### src/rtl/uart_tx_cfg_if.sv
// Input word stream into the configurable UART transmitter: a plain valid/ready push port.
interface uart_tx_cfg_if #(
  parameter int DATA_W = 8
);
  logic [DATA_W-1:0] in_data;
  logic              in_valid;
  logic              in_ready;

  modport master (output in_data, output in_valid, input  in_ready);
  modport slave  (input  in_data, input  in_valid, output in_ready);
endinterface

### src/rtl/uart_tx_cfg.sv
// Configurable UART transmitter: small TX FIFO feeding a frame serializer with
// runtime baud divisor, parity mode and stop-bit count latched per frame.
module uart_tx_cfg #(
  parameter int DATA_W     = 8,
  parameter int DIV_W      = 16,
  parameter int FIFO_DEPTH = 4
) (
  input  logic                             clk,
  input  logic                             rst_n,
  uart_tx_cfg_if.slave                     in_if,
  input  logic [DIV_W-1:0]                 cfg_baud_div,
  input  logic [1:0]                       cfg_parity,
  input  logic                             cfg_stop2,
  output logic                             tx,
  output logic                             busy,
  output logic                             done,
  output logic [$clog2(FIFO_DEPTH+1)-1:0]  fifo_level
);
  localparam int LVL_W = $clog2(FIFO_DEPTH + 1);
  localparam int PTR_W = $clog2(FIFO_DEPTH);
  localparam int BIT_W = 4;

  typedef enum logic [2:0] {
    IDLE   = 3'd0,
    START  = 3'd1,
    DATA   = 3'd2,
    PARITY = 3'd3,
    STOP   = 3'd4
  } state_e;

  // ---------------- FIFO ----------------
  logic [DATA_W-1:0] mem_q [FIFO_DEPTH];
  logic [PTR_W-1:0]  wr_ptr_q, rd_ptr_q;
  logic [LVL_W-1:0]  level_q, level_d;
  logic              push, pop;
  logic [DATA_W-1:0] head;

  assign in_if.in_ready = (level_q != LVL_W'(FIFO_DEPTH));
  // Full refuses the push even when a pop frees a slot this cycle.
  assign push = in_if.in_valid & in_if.in_ready;
  assign head = mem_q[rd_ptr_q];

  always_comb begin
    level_d = level_q;
    case ({push, pop})
      2'b10:   level_d = level_q + LVL_W'(1);
      2'b01:   level_d = level_q - LVL_W'(1);
      default: level_d = level_q;
    endcase
  end

  always_ff @(posedge clk) begin
    if (!rst_n) begin
      wr_ptr_q <= '0;
      rd_ptr_q <= '0;
      level_q  <= '0;
    end else begin
      if (push) wr_ptr_q <= wr_ptr_q + PTR_W'(1);
      if (pop)  rd_ptr_q <= rd_ptr_q + PTR_W'(1);
      level_q <= level_d;
    end
  end

  always_ff @(posedge clk) begin
    if (push) mem_q[wr_ptr_q] <= in_if.in_data;
  end

  // ---------------- serializer ----------------
  state_e            state_q, state_d;
  logic [DIV_W-1:0]  cnt_q, cnt_d;
  logic [BIT_W-1:0]  bit_q, bit_d;
  logic [DATA_W-1:0] shift_q, shift_d;
  logic [DIV_W-1:0]  div_q;
  logic              par_en_q, par_bit_q, stop2_q;
  logic              tx_q, tx_d;
  logic              busy_q, done_q, done_d;
  logic              load;
  logic              period_end;

  // Divisor 0 and 1 both give a one-clock bit period.
  assign period_end = (div_q <= DIV_W'(1)) || (cnt_q == div_q - DIV_W'(1));

  always_comb begin
    state_d = state_q;
    cnt_d   = period_end ? '0 : cnt_q + DIV_W'(1);
    bit_d   = bit_q;
    shift_d = shift_q;
    done_d  = 1'b0;
    load    = 1'b0;
    tx_d    = 1'b1;

    case (state_q)
      IDLE: begin
        cnt_d = '0;
        if (level_q != '0) load = 1'b1;
      end
      START: begin
        tx_d = 1'b0;
        if (period_end) begin
          state_d = DATA;
          bit_d   = '0;
        end
      end
      DATA: begin
        tx_d = shift_q[0];
        if (period_end) begin
          shift_d = shift_q >> 1;
          if (bit_q == BIT_W'(DATA_W - 1)) begin
            state_d = par_en_q ? PARITY : STOP;
            bit_d   = '0;
          end else begin
            bit_d = bit_q + BIT_W'(1);
          end
        end
      end
      PARITY: begin
        tx_d = par_bit_q;
        if (period_end) begin
          state_d = STOP;
          bit_d   = '0;
        end
      end
      STOP: begin
        if (period_end) begin
          if (!stop2_q || bit_q != '0) begin
            done_d = 1'b1;
            // Chain straight into the next frame when a word is waiting.
            if (level_q != '0) load = 1'b1;
            else               state_d = IDLE;
          end else begin
            bit_d = BIT_W'(1);
          end
        end
      end
      default: state_d = IDLE;
    endcase

    if (load) begin
      state_d = START;
      cnt_d   = '0;
      bit_d   = '0;
      shift_d = head;
    end
  end

  assign pop = load;

  always_ff @(posedge clk) begin
    if (!rst_n) begin
      state_q   <= IDLE;
      cnt_q     <= '0;
      bit_q     <= '0;
      shift_q   <= '0;
      div_q     <= '0;
      par_en_q  <= 1'b0;
      par_bit_q <= 1'b0;
      stop2_q   <= 1'b0;
      tx_q      <= 1'b1;
      busy_q    <= 1'b0;
      done_q    <= 1'b0;
    end else begin
      state_q <= state_d;
      cnt_q   <= cnt_d;
      bit_q   <= bit_d;
      shift_q <= shift_d;
      tx_q    <= tx_d;
      busy_q  <= (state_d != IDLE);
      done_q  <= done_d;
      if (load) begin
        div_q     <= cfg_baud_div;
        par_en_q  <= (cfg_parity == 2'd1) || (cfg_parity == 2'd2);
        par_bit_q <= (cfg_parity == 2'd2) ? ~^head : ^head;
        stop2_q   <= cfg_stop2;
      end
    end
  end

  assign tx         = tx_q;
  assign busy       = busy_q;
  assign done       = done_q;
  assign fifo_level = level_q;
endmodule

### src/flat_wrapper.sv
// flat-port wrapper written by rule: the top's interface ports become plain ports
module uart_tx_cfg_flat 
#(
  parameter int DATA_W     = 8,
  parameter int DIV_W      = 16,
  parameter int FIFO_DEPTH = 4
)
  (clk, rst_n, cfg_baud_div, cfg_parity, cfg_stop2, tx, busy, done, fifo_level, in_if_in_data, in_if_in_valid, in_if_in_ready);
  uart_tx_cfg_if #(.DATA_W(DATA_W)) in_if_i ();
  input  logic clk;
  input  logic rst_n;
  input  logic [DIV_W-1:0] cfg_baud_div;
  input  logic [1:0] cfg_parity;
  input  logic cfg_stop2;
  output logic tx;
  output logic busy;
  output logic done;
  output logic [$clog2(FIFO_DEPTH+1)-1:0] fifo_level;
  input wire logic [$bits(in_if_i.in_data)-1:0] in_if_in_data;
  input wire logic [$bits(in_if_i.in_valid)-1:0] in_if_in_valid;
  output wire logic [$bits(in_if_i.in_ready)-1:0] in_if_in_ready;
  assign in_if_i.in_data = in_if_in_data;
  assign in_if_i.in_valid = in_if_in_valid;
  assign in_if_in_ready = in_if_i.in_ready;
  uart_tx_cfg #(.DATA_W(DATA_W), .DIV_W(DIV_W), .FIFO_DEPTH(FIFO_DEPTH)) u_core (.clk(clk), .rst_n(rst_n), .in_if(in_if_i), .cfg_baud_div(cfg_baud_div), .cfg_parity(cfg_parity), .cfg_stop2(cfg_stop2), .tx(tx), .busy(busy), .done(done), .fifo_level(fifo_level));
endmodule
### config.mk
export PLATFORM = ihp-sg13g2
export DESIGN_NAME = uart_tx_cfg_flat
export DESIGN_NICKNAME = d
export VERILOG_FILES = /design/src/rtl/uart_tx_cfg_if.sv /design/src/rtl/uart_tx_cfg.sv /design/src/flat_wrapper.sv
export SDC_FILE = /design/constraint.sdc
export NUM_CORES = 1
export LEC_CHECK = 0
export ABC_AREA = 1
export BUFFER_PORTS_ARGS = -buffer_cell sg13g2_buf_2
export CAP_MARGIN = 5
export CORE_AREA = 22 22 153 156
export CTS_CLUSTER_SIZE = 5
export DETAILED_ROUTE_END_ITERATION = 8
export DIE_AREA = 0 0 175 178
export PLACE_DENSITY_LB_ADDON = 0.1
export SLEW_MARGIN = 20
export SYNTH_ARGS = -nofsm -noshare
export SYNTH_HDL_FRONTEND = slang
export SYNTH_SLANG_ARGS = --single-unit
### constraint.sdc
create_clock -name clk -period 1.8 [get_ports clk]
set_input_delay 0.18 -clock clk [delete_from_list [all_inputs] [get_ports clk]]
set_output_delay 0.18 -clock clk [all_outputs]
set_load 0.05 [all_outputs]
* After elaboration in Yosys (flattened, before gate mapping)
Memories as Yosys holds them, arrays and structs flattened. A register that Yosys moved wholly into a read port is not among the register bits. Cells that the tools add are included.
Operators by class: $add $sub $neg 7, multipliers 0, divide/modulo/power cells 0, order comparisons 1, eq/ne operators 15, shifts and indexed selects 0, multiplexer cells 31, bitwise logic cells 2, reduce and logical (&&, ||, !) cells 20
Operator list (number):
- $mux 3 | 9
- $mux 8 | 3
- $mux 4 | 5
- $add 16x1->16 const B | 1
- $eq 16x16->1 | 1
- $le 16x1->1 const B | 1
- $sub 16x1->16 const B | 1
- $pmux 3 s5 | 1
- $pmux 4 s3 | 1
- $reduce_bool 3->1 | 3
- $reduce_xnor 8->1 | 1
- $reduce_xor 8->1 | 1
- $mux 1 | 7
- $eq 3x2->1 const B | 2
- $ne 2x1->1 const B | 3
- $pmux 3 s2 | 1
- $reduce_bool 2->1 | 3
- $reduce_and 5->1 | 1
- $add 2x1->2 const B | 2
- $add 4x1->4 const B | 1
- $eq 2x1->1 const B | 2
- $eq 2x2->1 const B | 2
- $eq 4x3->1 const B | 1
- $mux 2 | 2
- 18 further kinds | 21
Word-level totals: register bits after elaboration 60, latch bits 0, memory bits (writable) 32, bits in read-only memories 0, bits of input ports 30, output and inout port bits 7, memories 1
Memory list:
- u_core.mem_q | depth 4, bits a word 8, read ports 1, clocked after memory_dff 1, wr ports 1, RTL line uart_tx_cfg.sv:32 | logic [DATA_W-1:0] mem_q [FIFO_DEPTH];

* Logic depth before layout (Yosys ltp)
Gate-level depths: netlist of the first run.
depth after elaboration 7, gate-level depth with buffers 24

* Least setup slack after synthesis of the first run
OpenSTA, ideal clock, no wires.
path type register -> register, start point reg u_core.div_q[1], end point reg u_core.shift_q[4], setup time 0.125 ns, data arrival time 1.643 ns, setup slack 0.033 ns, cell stages (with the launch flop) 23, buffers on the path 3, cell sequence dfrbpq_1 > buf_8 > nor2_2 > nand2_2 > nor3_2 > nand2_2 > nor2_2 > nand3_1 > nand2_1 > nand2_1 > nand2_1 > nand2_1 > nor2_1 > nand2_2 > nand2_2 > nand2_2 > nand2_2 > nand2_2 > buf_4 > buf_8 > nor2_1 > a21oi_1 > a21oi_2
On the way: cells in the longest elaborated chain, start to end 7
RTL lines:
- start: declaration | RTL line uart_tx_cfg.sv:73 | logic [DIV_W-1:0] div_q;
- start signal: assignment | RTL line uart_tx_cfg.sv:170 | div_q <= cfg_baud_div;
- $sub 16x1->16 | RTL line uart_tx_cfg.sv:81 | assign period_end = (div_q <= DIV_W'(1)) || (cnt_q == div_q - DIV_W'(1));
- $eq 16x16->1 | RTL line uart_tx_cfg.sv:81
- $logic_or 1x1->1 (*) | RTL line uart_tx_cfg.sv:81
- $mux 1 | RTL line uart_tx_cfg.sv:124 | if (period_end) begin
- $pmux 1 s2 | RTL line uart_tx_cfg.sv:92 | case (state_q)
- $reduce_bool 2->1 (no source line)
- $reduce_and 2->1 (no source line)
- end signal: assignment | RTL line uart_tx_cfg.sv:165 | shift_q <= shift_d;
- end: declaration | RTL line uart_tx_cfg.sv:72 | logic [DATA_W-1:0] shift_q, shift_d;
Mark *: on every way between the ends. The rest lies on a longest branch, timed or not. A chain may end at the register's enable or synchronous reset.

* Worst setup path in the final report of the first run
start point reg u_core.div_q[0], end point reg u_core.shift_q[5]
Same word-level chain as after synthesis.

==> results.sh, run 1 <==
export IMPL_drcViolationCount=0
export IMPL_netlist_cell_type_count=29
export IMPL_placed_area_sq_um=10600
export IMPL_finalNonFillerCells=853
export IMPL_synthCells=622
export IMPL_min_path_type="in2reg"
export IMPL_dp_slack_ps=-139
export IMPL_drt_iter0_markers=136
export IMPL_nNetsFinal=883
export IMPL_skew_ps=6.62
export IMPL_place_inst=818
export IMPL_final_cell_mix="118 x nand2_1, 94 x tiehi, 92 x dfrbpq_1"
export IMPL_pin_count=37
export IMPL_num_rows=35
export IMPL_p_clk_frac=0.146
export IMPL_root_buffer="buf_4"
export IMPL_die_w_microns=175
export IMPL_worst_slew_pin_slew_ps=297
export IMPL_seq_area_frac_synth=0.508
export IMPL_peakVddDrop_uv=9620
export IMPL_wl_mm=16.0
export IMPL_start_kind="flip-flop"
export IMPL_n_fill_cell=874
export IMPL_fin_util=0.671
export IMPL_arrival_ps=2180
export IMPL_p_comb_frac=0.384
export IMPL_r2r_end="u_core.shift_q[5]"
export IMPL_cts_tree="built"
export IMPL_required_ps=2010
export IMPL_globalplace_congestion=0.503
export IMPL_rrSetupSlack_ps=-170
export IMPL_antenna_found_initial=0
export IMPL_htree_levels=4
export IMPL_num_antenna_cells=0
export IMPL_worstSetupPathType="reg2reg"
export IMPL_r2r_start="u_core.div_q[0]"
export IMPL_violations="fanout limit, setup timing"
export IMPL_grt_busiest_layer="Metal2"
export IMPL_relSlewSlack=0.882
export IMPL_switching_share=0.298
export IMPL_setup_viol=57
export IMPL_final_cell_area_sq_um=11600
export IMPL_synth_ff_type="dfrbpq_1"
export IMPL_syn_area_per_cell_sq_um=14.6
export IMPL_hold_viol_final=0
export IMPL_maxCapViolations=0
export IMPL_firstDrtPassIters=4
export IMPL_syn_area_sq_um=9070
export IMPL_grt_pass1_wl_mm=26.8
export IMPL_status="finished with violations"
export IMPL_cts_buffers=17
export IMPL_drv_slew=0
export IMPL_grt_ovfl_total=0
export IMPL_ant_nets=0
export IMPL_synth_warnings=1
export IMPL_track_usage=0.0734
export IMPL_cts_hold_buf=0
export IMPL_grt_util_metal4=0
export IMPL_vias_per_cell=5.20
export IMPL_vias=4438
export IMPL_core_sq_um=17300
export IMPL_drv_fanout=1
export IMPL_clk_pin_slew_ps=40
export IMPL_p_per_area_nw_per_um2=699
export IMPL_hold_end="u_core.par_en_q"
export IMPL_synth_area_leaders="dfrbpq_1 51%, nand2_1 10%, a21oi_1 6.0%"
export IMPL_clock_latency_ps=330
export IMPL_worst_r2r_path_depth=20
export IMPL_start_util=0.525
export IMPL_synth_top_cell_by_area="dfrbpq_1"
export IMPL_setup_slack_ps=-170
export IMPL_cts_sinks=94
export IMPL_routedWlPerCell_microns=18.8
export IMPL_max_freq_mhz=508
export IMPL_die_h_microns=178
export IMPL_layout_commonest_cell="nand2_1"
export IMPL_dp_hpwl_mm=12.5
export IMPL_drive_above_1_share=0.188
export IMPL_hold_depth=3
export IMPL_critPathMaxFanout=7
export IMPL_fin_crit_ps=1970
export IMPL_sequentialPowerShare=0.469
export IMPL_worstHoldStart="cfg_parity[1]"
export IMPL_leakagePower_nw=418
export IMPL_grt_pass1_vias=4560
export IMPL_critPathCaptureType="flip-flop"
export IMPL_port_buffers=36
export IMPL_grt_setup_unrepaired="yes"
export IMPL_internal_power_mw=5.69
export IMPL_synth_top_area_share=0.508
export IMPL_metal3_usage=0.102
export IMPL_grt_max_degree=17
export IMPL_ys_seq_elements=94
export IMPL_dieArea_sq_um=31200
export IMPL_tapCellCount=0
export IMPL_grtUsagemetal2=0.206
export IMPL_switchingPower_mw=2.41
export IMPL_clk_path_buf_depth=2
export IMPL_syn2layout_area_growth_pct=27.8
export IMPL_period_share=1.09
==> kinds of logic (layout without fill, tap and decap cells) <==
kind of cell              Yosys count  in the layout  share of synthesized area
AOI/OAI and AO/OA                 138            138                      0.145
xor gates and xnor gates           18             18                     0.0288
buffers and inverters              96            234                     0.0708
DFF                                94             94                      0.508
other                               1             94                   0.000800
and+or+nand+nor                   275            275                      0.247
==> synth_stat cells, types with 3 or more instances <==
cell      instances
nand3_1          27
inv_1            71
buf_4             3
nand2_2          12
nand2b_1          5
a21o_1           13
xnor2_1          16
a21oi_1          60
nor2b_1           3
nand2_1         125
buf_1            15
nor2_1           58
dfrbpq_1         94
o21ai_1          60
buf_8             3
nor3_1           24
nor3_2            3
nor2_2           11
a21oi_2           3
==> per-stage QoR <==
| stage | hold WS [ps] | power [mW] | TNS [ps] |
|---|---|---|---|
| floorplan | 265 | 5.64 | 0 |
| CTS | 38.1 | 8.02 | -4780 |
| global placement | 278 | 6.36 | -965 |
| detailed placement | 281 | 6.44 | -4090 |
| global route | 29.1 | 8.59 | -17510 |
| finish | 55.8 | 8.11 | -6250 |
==> sequential cells by signal, indices dropped and copies added, names as in the netlist, named ones only <==
register / flops
u_core.mem_q: 32
u_core.cnt_q: 16
u_core.div_q: 16
u_core.shift_q: 8
u_core.bit_q: 4
u_core.fifo_level: 3
u_core.state_q: 3
u_core.rd_ptr_q: 2
u_core.wr_ptr_q: 2
u_core.busy: 1
u_core.done: 1
u_core.par_bit_q: 1
u_core.par_en_q: 1
u_core.stop2_q: 1
u_core.tx: 1
==> what timing repair did <==
action / in CTS / in global routing
setup buffers: 12 / 5
cloned: 0 / 0
pin swaps: 14 / 26
gates resized for setup: 51 / 25
endpoints found under the setup margin: 58 / 59
==> how the worst max path moves through the flow <==
stage | start | to | slack (ps) | cells after the start
2_1_floorplan | u_core.div_q[1] | u_core.shift_q[4] | 30 | 22
5_1_grt | u_core.div_q[0] | u_core.div_q[11] | -370 | 19
3_3_place_gp | u_core.div_q[0] | u_core.div_q[11] | -80 | 18
3_5_place_dp | u_core.div_q[0] | u_core.div_q[6] | -140 | 20
4_1_cts | u_core.div_q[1] | u_core.div_q[11] | -130 | 20
6_report | u_core.div_q[0] | u_core.shift_q[5] | -170 | 20
==> per-layer routing <==
metal / wire, microns / vias up
Metal3: 6110 / 84
Metal4: 438 / 0
Metal2: 9500 / 1908
Metal5: 0 / -
Metal1: - / 2446
==> area by class of cell <==
| class | instances | area [sq um] | share of cell area |
|---|---|---|---|
| clock buffer | 17 | 392 | 0.0338 |
| clock inverter | 2 | 10.9 | 0.000939 |
| inverter | 73 | 408 | 0.0352 |
| multi-input combinational | 431 | 4050 | 0.350 |
| sequential | 94 | 4610 | 0.397 |
| tie | 94 | 682 | 0.0588 |
| timing repair buffer | 142 | 1440 | 0.124 |
==> worst max-delay path, cell delays in order, from the launching register on <==
cell	delay, ps
dfrbpq_2	190
buf_1	80
nor3_1	150
nand2_1	110
xnor2_1	160
buf_1	90
nand2_1	40
nand3_1	90
nor2_1	80
nand3_1	100
nor2_2	80
nand2_2	50
nand2_2	40
nand2_2	60
nand2_2	40
nand2_2	110
buf_8	120
buf_1	70
nor2_2	60
a21oi_2	40
a21oi_2	70
==> power groups by stage <==
stage	Sequential (mW)	Combinational (mW)	Clock, mW
finish	3.80	3.11	1.19
detailed placement	3.83	2.62	0
global route	3.85	3.45	1.29
global placement	3.81	2.55	0
CTS	3.80	3.00	1.22
floorplan	3.81	1.83	0
Power figures use the tool's default switching activity.
==> run 2, diff against run 1 <==
--- a/config.mk
+++ b/config.mk
@@ -8,10 +8,12 @@
 export ABC_AREA = 1
 export BUFFER_PORTS_ARGS = -buffer_cell sg13g2_buf_2
 export CAP_MARGIN = 5
-export CORE_AREA = 22 22 153 156
+export CORE_AREA = 22 22 152 155
+export CTS_BUF_LIST = sg13g2_buf_4 sg13g2_buf_8
 export CTS_CLUSTER_SIZE = 5
 export DETAILED_ROUTE_END_ITERATION = 8
-export DIE_AREA = 0 0 175 178
+export DIE_AREA = 0 0 174 177
+export GPL_TIMING_DRIVEN = 0
 export PLACE_DENSITY_LB_ADDON = 0.1
 export SLEW_MARGIN = 20
 export SYNTH_ARGS = -nofsm -noshare
==> results.sh, run 2 (same netlist as run 1, synthesis figures left out) <==
export IMPL_slowest_stage="dfrbpq_2"
export IMPL_die_w_microns=174
export IMPL_vias=4498
export IMPL_num_antenna_cells=0
export IMPL_cts_buffers=17
export IMPL_cts_hold_buf=0
export IMPL_worst_slew_pin_slew_ps=235
export IMPL_status="finished with violations"
export IMPL_r2r_start="u_core.div_q[1]"
export IMPL_peakVddDrop_uv=8780
export IMPL_required_ps=2000
export IMPL_cts_sinks=94
export IMPL_wl_mm=17.3
export IMPL_violations="fanout limit, setup timing"
export IMPL_start_util=0.529
export IMPL_htree_levels=4
export IMPL_reg_top3="u_core.mem_q x32, u_core.cnt_q x16, u_core.div_q x16"
export IMPL_fin_crit_ps=2100
export IMPL_leakagePower_nw=409
export IMPL_grt_max_degree=17
export IMPL_clk_path_buf_depth=2
export IMPL_fin_util=0.682
export IMPL_grt_setup_unrepaired="yes"
export IMPL_track_usage=0.0788
export IMPL_setup_viol=58
export IMPL_drcViolationCount=0
export IMPL_crit_family="simple AND/OR/NAND/NOR gates"
export IMPL_setup_slack_ps=-301
export IMPL_rrSetupSlack_ps=-300
export IMPL_nNetsFinal=860
export IMPL_min_path_type="in2reg"
export IMPL_critPathMaxFanout=8
export IMPL_tapCellCount=0
export IMPL_routedWlPerCell_microns=20.9
export IMPL_power_mw=8.54
export IMPL_maxCapViolations=0
export IMPL_clk_pin_slew_ps=40
export IMPL_layout_commonest_cell="nand2_1"
export IMPL_r2r_end="u_core.shift_q[1]"
export IMPL_pin_count=37
export IMPL_relSlewSlack=0.906
export IMPL_firstDrtPassIters=7
export IMPL_globalplace_congestion=0.501
export IMPL_path_cells="nor2_2 -> nand2_2 -> nor3_2 -> buf_2 -> nand3_1 -> buf_2 -> nor3_2 -> nor2_2 -> nor2_2 -> nor2_2 -> nor2_2 -> nor2_2 -> nand2_2 -> nand2_2 -> nand2_2 -> buf_1 -> buf_8 -> a21oi_2 -> buf_8 -> nor2_2 -> buf_8 -> nand2_1 -> a21oi_1"
export IMPL_cts_tree="built"
export IMPL_drv_fanout=1
export IMPL_antenna_found_initial=0
export IMPL_hold_end="u_core.div_q[12]"
export IMPL_crit_start="u_core.div_q[1]"
export IMPL_die_h_microns=177
export IMPL_final_setup_tns_ps=-13610
export IMPL_hold_viol_final=0
export IMPL_port_buffers=35
export IMPL_period_share=1.17
export IMPL_slowest_delay_ps=200
export IMPL_grt_pass1_wl_mm=28.1
export IMPL_final_cell_mix="114 x nand2_1, 94 x tiehi, 91 x dfrbpq_1"
export IMPL_grt_ovfl_total=0
export IMPL_largest_reg_flops=32
export IMPL_drive_above_1_share=0.223
export IMPL_n_fill_cell=864
export IMPL_cp_buffers_inverters=6
export IMPL_arrival_ps=2300
export IMPL_critPathCaptureType="flip-flop"
export IMPL_core_sq_um=17100
export IMPL_worstSetupPathType="reg2reg"
export IMPL_clock_latency_ps=330
export IMPL_skew_ps=3.27
export IMPL_regMostFlops="u_core.mem_q"
export IMPL_dp_hpwl_mm=12.8
export IMPL_start_kind="flip-flop"
export IMPL_grt_pass1_vias=4489
export IMPL_drt_iter0_markers=216
export IMPL_num_rows=35
export IMPL_max_freq_mhz=476
export IMPL_crit_top_cell="nor2_2"
export IMPL_dp_slack_ps=-728
export IMPL_syn2layout_area_growth_pct=28.9
export IMPL_worst_r2r_path_depth=23
export IMPL_vias_per_cell=5.42
export IMPL_hold_depth=3
export IMPL_dieArea_sq_um=30800
export IMPL_worstHoldStart="cfg_baud_div[12]"
export IMPL_ant_nets=0
export IMPL_drv_slew=0
export IMPL_p_per_area_nw_per_um2=730
export IMPL_root_buffer="buf_4"
==> run 2: worst max-delay path by stage <==
stage | to | slack, ps | depth (start not counted)
after floorplan | u_core.shift_q[4] | 30 | 22
final | u_core.shift_q[1] | -300 | 23
after detailed placement | u_core.div_q[9] | -730 | 22
after global placement | u_core.shift_q[2] | -280 | 18
after global routing | u_core.shift_q[1] | -450 | 23
after CTS | u_core.div_q[13] | -270 | 22
==> run 2: cell type report <==
cell class              count  area [sq um]  area share
plain buffers              21           281      0.0240
clock inverters             2          10.9    0.000931
multi-input cells         431          4120       0.352
tie cells                  94           682      0.0583
flip-flops and latches     94          4610       0.394
inverters                  73           412      0.0352
repair buffers             98          1190       0.102
clock buffers              17           392      0.0335
==> run 2: metal layers <==
metal	vias to the layer above	wire (microns)	track usage
Metal2	1980	10000	0.221
Metal1	2410	-	-
Metal5	-	8	0
Metal3	104	6660	0.109
Metal4	4	618	0.000899
==> run 2: what timing repair did <==
item,4_1_cts,5_1_grt
pin swaps,30,24
gates resized for setup,84,39
setup buffers,38,18
setup endpoints to repair,58,59
hold endpoints to repair,0,0
==> run 2: per-stage QoR <==
step	cell area [sq um]	hold WS [ps]	cells
2_1_floorplan	9750	265	715
3_3_place_gp	10100	277	750
3_5_place_dp	10200	282	768
4_1_cts	11400	34.9	816
5_1_grt	11700	26.7	830
6_report	11700	50.4	830
==> run 2: power by group <==
group	total [mW]	switching, mW	internal, mW
Combinational	3.53	1.80	1.73
Clock	1.19	0.514	0.673
Sequential	3.82	0.238	3.58
Total	8.54	2.56	5.98
==> run 2: worst register-to-register path, stage delays in order, from the launching register on <==
cell	delay [ps]
dfrbpq_2	200
nor2_2	70
nand2_2	80
nor3_2	130
buf_2	110
nand3_1	100
buf_2	120
nor3_2	100
nor2_2	70
nor2_2	60
nor2_2	40
nor2_2	60
nor2_2	40
nand2_2	30
nand2_2	80
nand2_2	60
buf_1	90
buf_8	80
a21oi_2	70
buf_8	100
nor2_2	70
buf_8	100
nand2_1	60
a21oi_1	70
==> run 3, diff against run 2 <==
--- a/config.mk
+++ b/config.mk
@@ -8,11 +8,11 @@
 export ABC_AREA = 1
 export BUFFER_PORTS_ARGS = -buffer_cell sg13g2_buf_2
 export CAP_MARGIN = 5
-export CORE_AREA = 22 22 152 155
+export CORE_AREA = 22 22 192 195
 export CTS_BUF_LIST = sg13g2_buf_4 sg13g2_buf_8
 export CTS_CLUSTER_SIZE = 5
 export DETAILED_ROUTE_END_ITERATION = 8
-export DIE_AREA = 0 0 174 177
+export DIE_AREA = 0 0 214 217
 export GPL_TIMING_DRIVEN = 0
 export PLACE_DENSITY_LB_ADDON = 0.1
 export SLEW_MARGIN = 20
==> results.sh, run 3 (same netlist as run 1, synthesis figures left out) <==
export IMPL_metal3_usage=0.0850
export IMPL_final_cell_mix="112 x nand2_1, 94 x tiehi, 92 x dfrbpq_1"
export IMPL_min_path_type="in2reg"
export IMPL_cts_sinks=94
export IMPL_syn2layout_area_growth_pct=28.9
export IMPL_slowest_delay_ps=190
export IMPL_grt_max_degree=17
export IMPL_port_buffers=35
export IMPL_grtUsagemetal2=0.130
export IMPL_clk_path_buf_depth=2
export IMPL_num_rows=45
export IMPL_drcViolationCount=0
export IMPL_cts_buffers=17
export IMPL_hold_depth=3
export IMPL_max_freq_mhz=496
export IMPL_r2r_end="u_core.stop2_q"
export IMPL_reg_top3="u_core.mem_q x32, u_core.cnt_q x16, u_core.div_q x16"
export IMPL_num_antenna_cells=0
export IMPL_status="finished with violations"
export IMPL_drt_iter0_markers=179
export IMPL_vias=4357
export IMPL_period_share=1.12
export IMPL_wl_mm=17.9
export IMPL_die_h_microns=217
export IMPL_rrSetupSlack_ps=-220
export IMPL_grt_util_metal4=0.000472
export IMPL_drv_slew=0
export IMPL_tapCellCount=0
export IMPL_r2r_start="u_core.div_q[1]"
export IMPL_final_setup_tns_ps=-7880
export IMPL_drive_above_1_share=0.227
export IMPL_crit_top_cell="nand2_2"
export IMPL_clk_pin_slew_ps=30
export IMPL_cts_tree="built"
export IMPL_grt_busiest_layer="Metal2"
export IMPL_globalplace_congestion=0.490
export IMPL_track_usage=0.0527
export IMPL_layout_commonest_cell="nand2_1"
export IMPL_peakVddDrop_uv=15300
export IMPL_largest_reg_flops=32
export IMPL_required_ps=1910
export IMPL_routed_wl_metal3_mm=7.77
export IMPL_antenna_found_initial=0
export IMPL_dieArea_sq_um=46400
export IMPL_crit_family="simple AND/OR/NAND/NOR gates"
export IMPL_setup_viol=58
export IMPL_maxCapViolations=0
export IMPL_setup_slack_ps=-215
export IMPL_regArea_sq_um=4610
export IMPL_wl_metal2_mm=9.77
export IMPL_core_sq_um=28900
export IMPL_dp_hpwl_mm=13.5
export IMPL_hold_viol_final=0
export IMPL_fin_crit_ps=2020
export IMPL_regMostFlops="u_core.mem_q"
export IMPL_arrival_ps=2130
export IMPL_vias_per_cell=5.29
export IMPL_start_kind="flip-flop"
export IMPL_p_per_area_nw_per_um2=723
export IMPL_worst_r2r_path_depth=22
export IMPL_violations="fanout limit, setup timing"
export IMPL_firstDrtPassIters=4
export IMPL_grt_pass1_vias=4576
export IMPL_relSlewSlack=0.897
export IMPL_critPathMaxFanout=8
export IMPL_worst_slew_pin_slew_ps=259
export IMPL_fin_util=0.405
export IMPL_grt_ovfl_total=0
export IMPL_die_w_microns=214
export IMPL_routedWlPerCell_microns=21.7
export IMPL_leakagePower_nw=1120
export IMPL_htree_levels=4
export IMPL_multi_input_area_sq_um=4130
export IMPL_cp_buffers_inverters=5
export IMPL_metal4_length_microns=337
export IMPL_worstHoldStart="cfg_baud_div[4]"
export IMPL_n_fill_cell=1884
export IMPL_clock_latency_ps=240
export IMPL_skew_ps=5.93
export IMPL_power_mw=8.46
export IMPL_hold_end="u_core.div_q[4]"
export IMPL_grt_setup_unrepaired="yes"
export IMPL_slowest_stage="dfrbpq_2"
export IMPL_ant_nets=0
export IMPL_path_cells="nor2_2 -> nand2_2 -> nor3_2 -> nand2_2 -> nor2_2 -> nand2_2 -> nand2_2 -> nand3_1 -> nand2_2 -> nand2_2 -> nor2_2 -> nand2_2 -> nand2_2 -> nand2_2 -> nand2_2 -> nand2_2 -> buf_8 -> buf_16 -> buf_16 -> buf_16 -> buf_16 -> a21oi_2"
export IMPL_start_util=0.314
export IMPL_worstSetupPathType="reg2reg"
export IMPL_grt_pass1_wl_mm=28.0
export IMPL_root_buffer="buf_8"
export IMPL_nNetsFinal=854
export IMPL_drv_fanout=1
export IMPL_pin_count=37
export IMPL_critPathCaptureType="flip-flop"
run 3: changes by cell type in the layout (fill, tap and decap cells not counted), moves of 2 or more:
cell	previous run	this run
a21oi_2	21	18
buf_1	49	42
nor3_2	17	20
buf_8	31	35
nand2_1	114	112
a21oi_1	42	45
nor3_1	10	7
buf_2	46	44
nand2_2	23	25
run 3: worst register-to-register path: stages, from the launching register on:
cell      delay [ps]
dfrbpq_2         190
nor2_2            70
nand2_2           90
nor3_2           170
nand2_2           80
nor2_2           110
nand2_2           80
nand2_2           40
nand3_1          110
nand2_2           70
nand2_2           50
nor2_2            60
nand2_2           50
nand2_2           60
nand2_2           90
nand2_2           50
nand2_2           60
buf_8             90
buf_16            80
buf_16            70
buf_16            70
buf_16            80
a21oi_2           60
run 3: stage by stage:
step	cells	hold slack [ps]	cell area, sq um	setup slack (ps)
after global placement	750	278	10100	-383
after CTS	812	134	11200	-247
final	824	152	11700	-215
after detailed placement	768	282	10200	-745
after global routing	824	128	11700	-412
after floorplan	715	265	9750	32.5
run 3: repair_timing:
item / CTS / global route
setup buffers: 25 / 13
endpoints found under the setup margin: 58 / 59
resized for setup: 49 / 80
pin swaps: 21 / 21
cloned: 0 / 0
hold buffers: 0 / 0
run 3: power breakdown:
part / internal [mW] / total (mW) / switching, mW
sequential: 3.58 / 3.82 / 0.237
combinational: 1.67 / 3.42 / 1.75
clock: 0.691 / 1.22 / 0.529
run 3: how the worst max path moves through the flow:
stage	start	end	slack, ps	cells after the start
2_1_floorplan	u_core.div_q[1]	u_core.shift_q[4]	30	22
3_3_place_gp	u_core.div_q[1]	u_core.busy	-380	17
3_5_place_dp	u_core.div_q[1]	u_core.div_q[11]	-750	22
4_1_cts	u_core.div_q[1]	u_core.stop2_q	-250	23
5_1_grt	u_core.div_q[1]	u_core.stop2_q	-410	22
6_report	u_core.div_q[1]	u_core.stop2_q	-220	22
run 3: area by class of cell:
class	instances	share of cell area
multi-input cells	431	0.353
repair buffers	91	0.0982
inverters	73	0.0361
clock buffers	17	0.0343
tie cells	94	0.0583
plain buffers	22	0.0253
flip-flops and latches	94	0.394
clock inverters	2	0.000931
run 3: routing by layer:
metal   up-vias  share of wire
Metal5        -              0
Metal3       59           0.43
Metal2     1902           0.55
Metal1     2396              -
Metal4        0          0.019
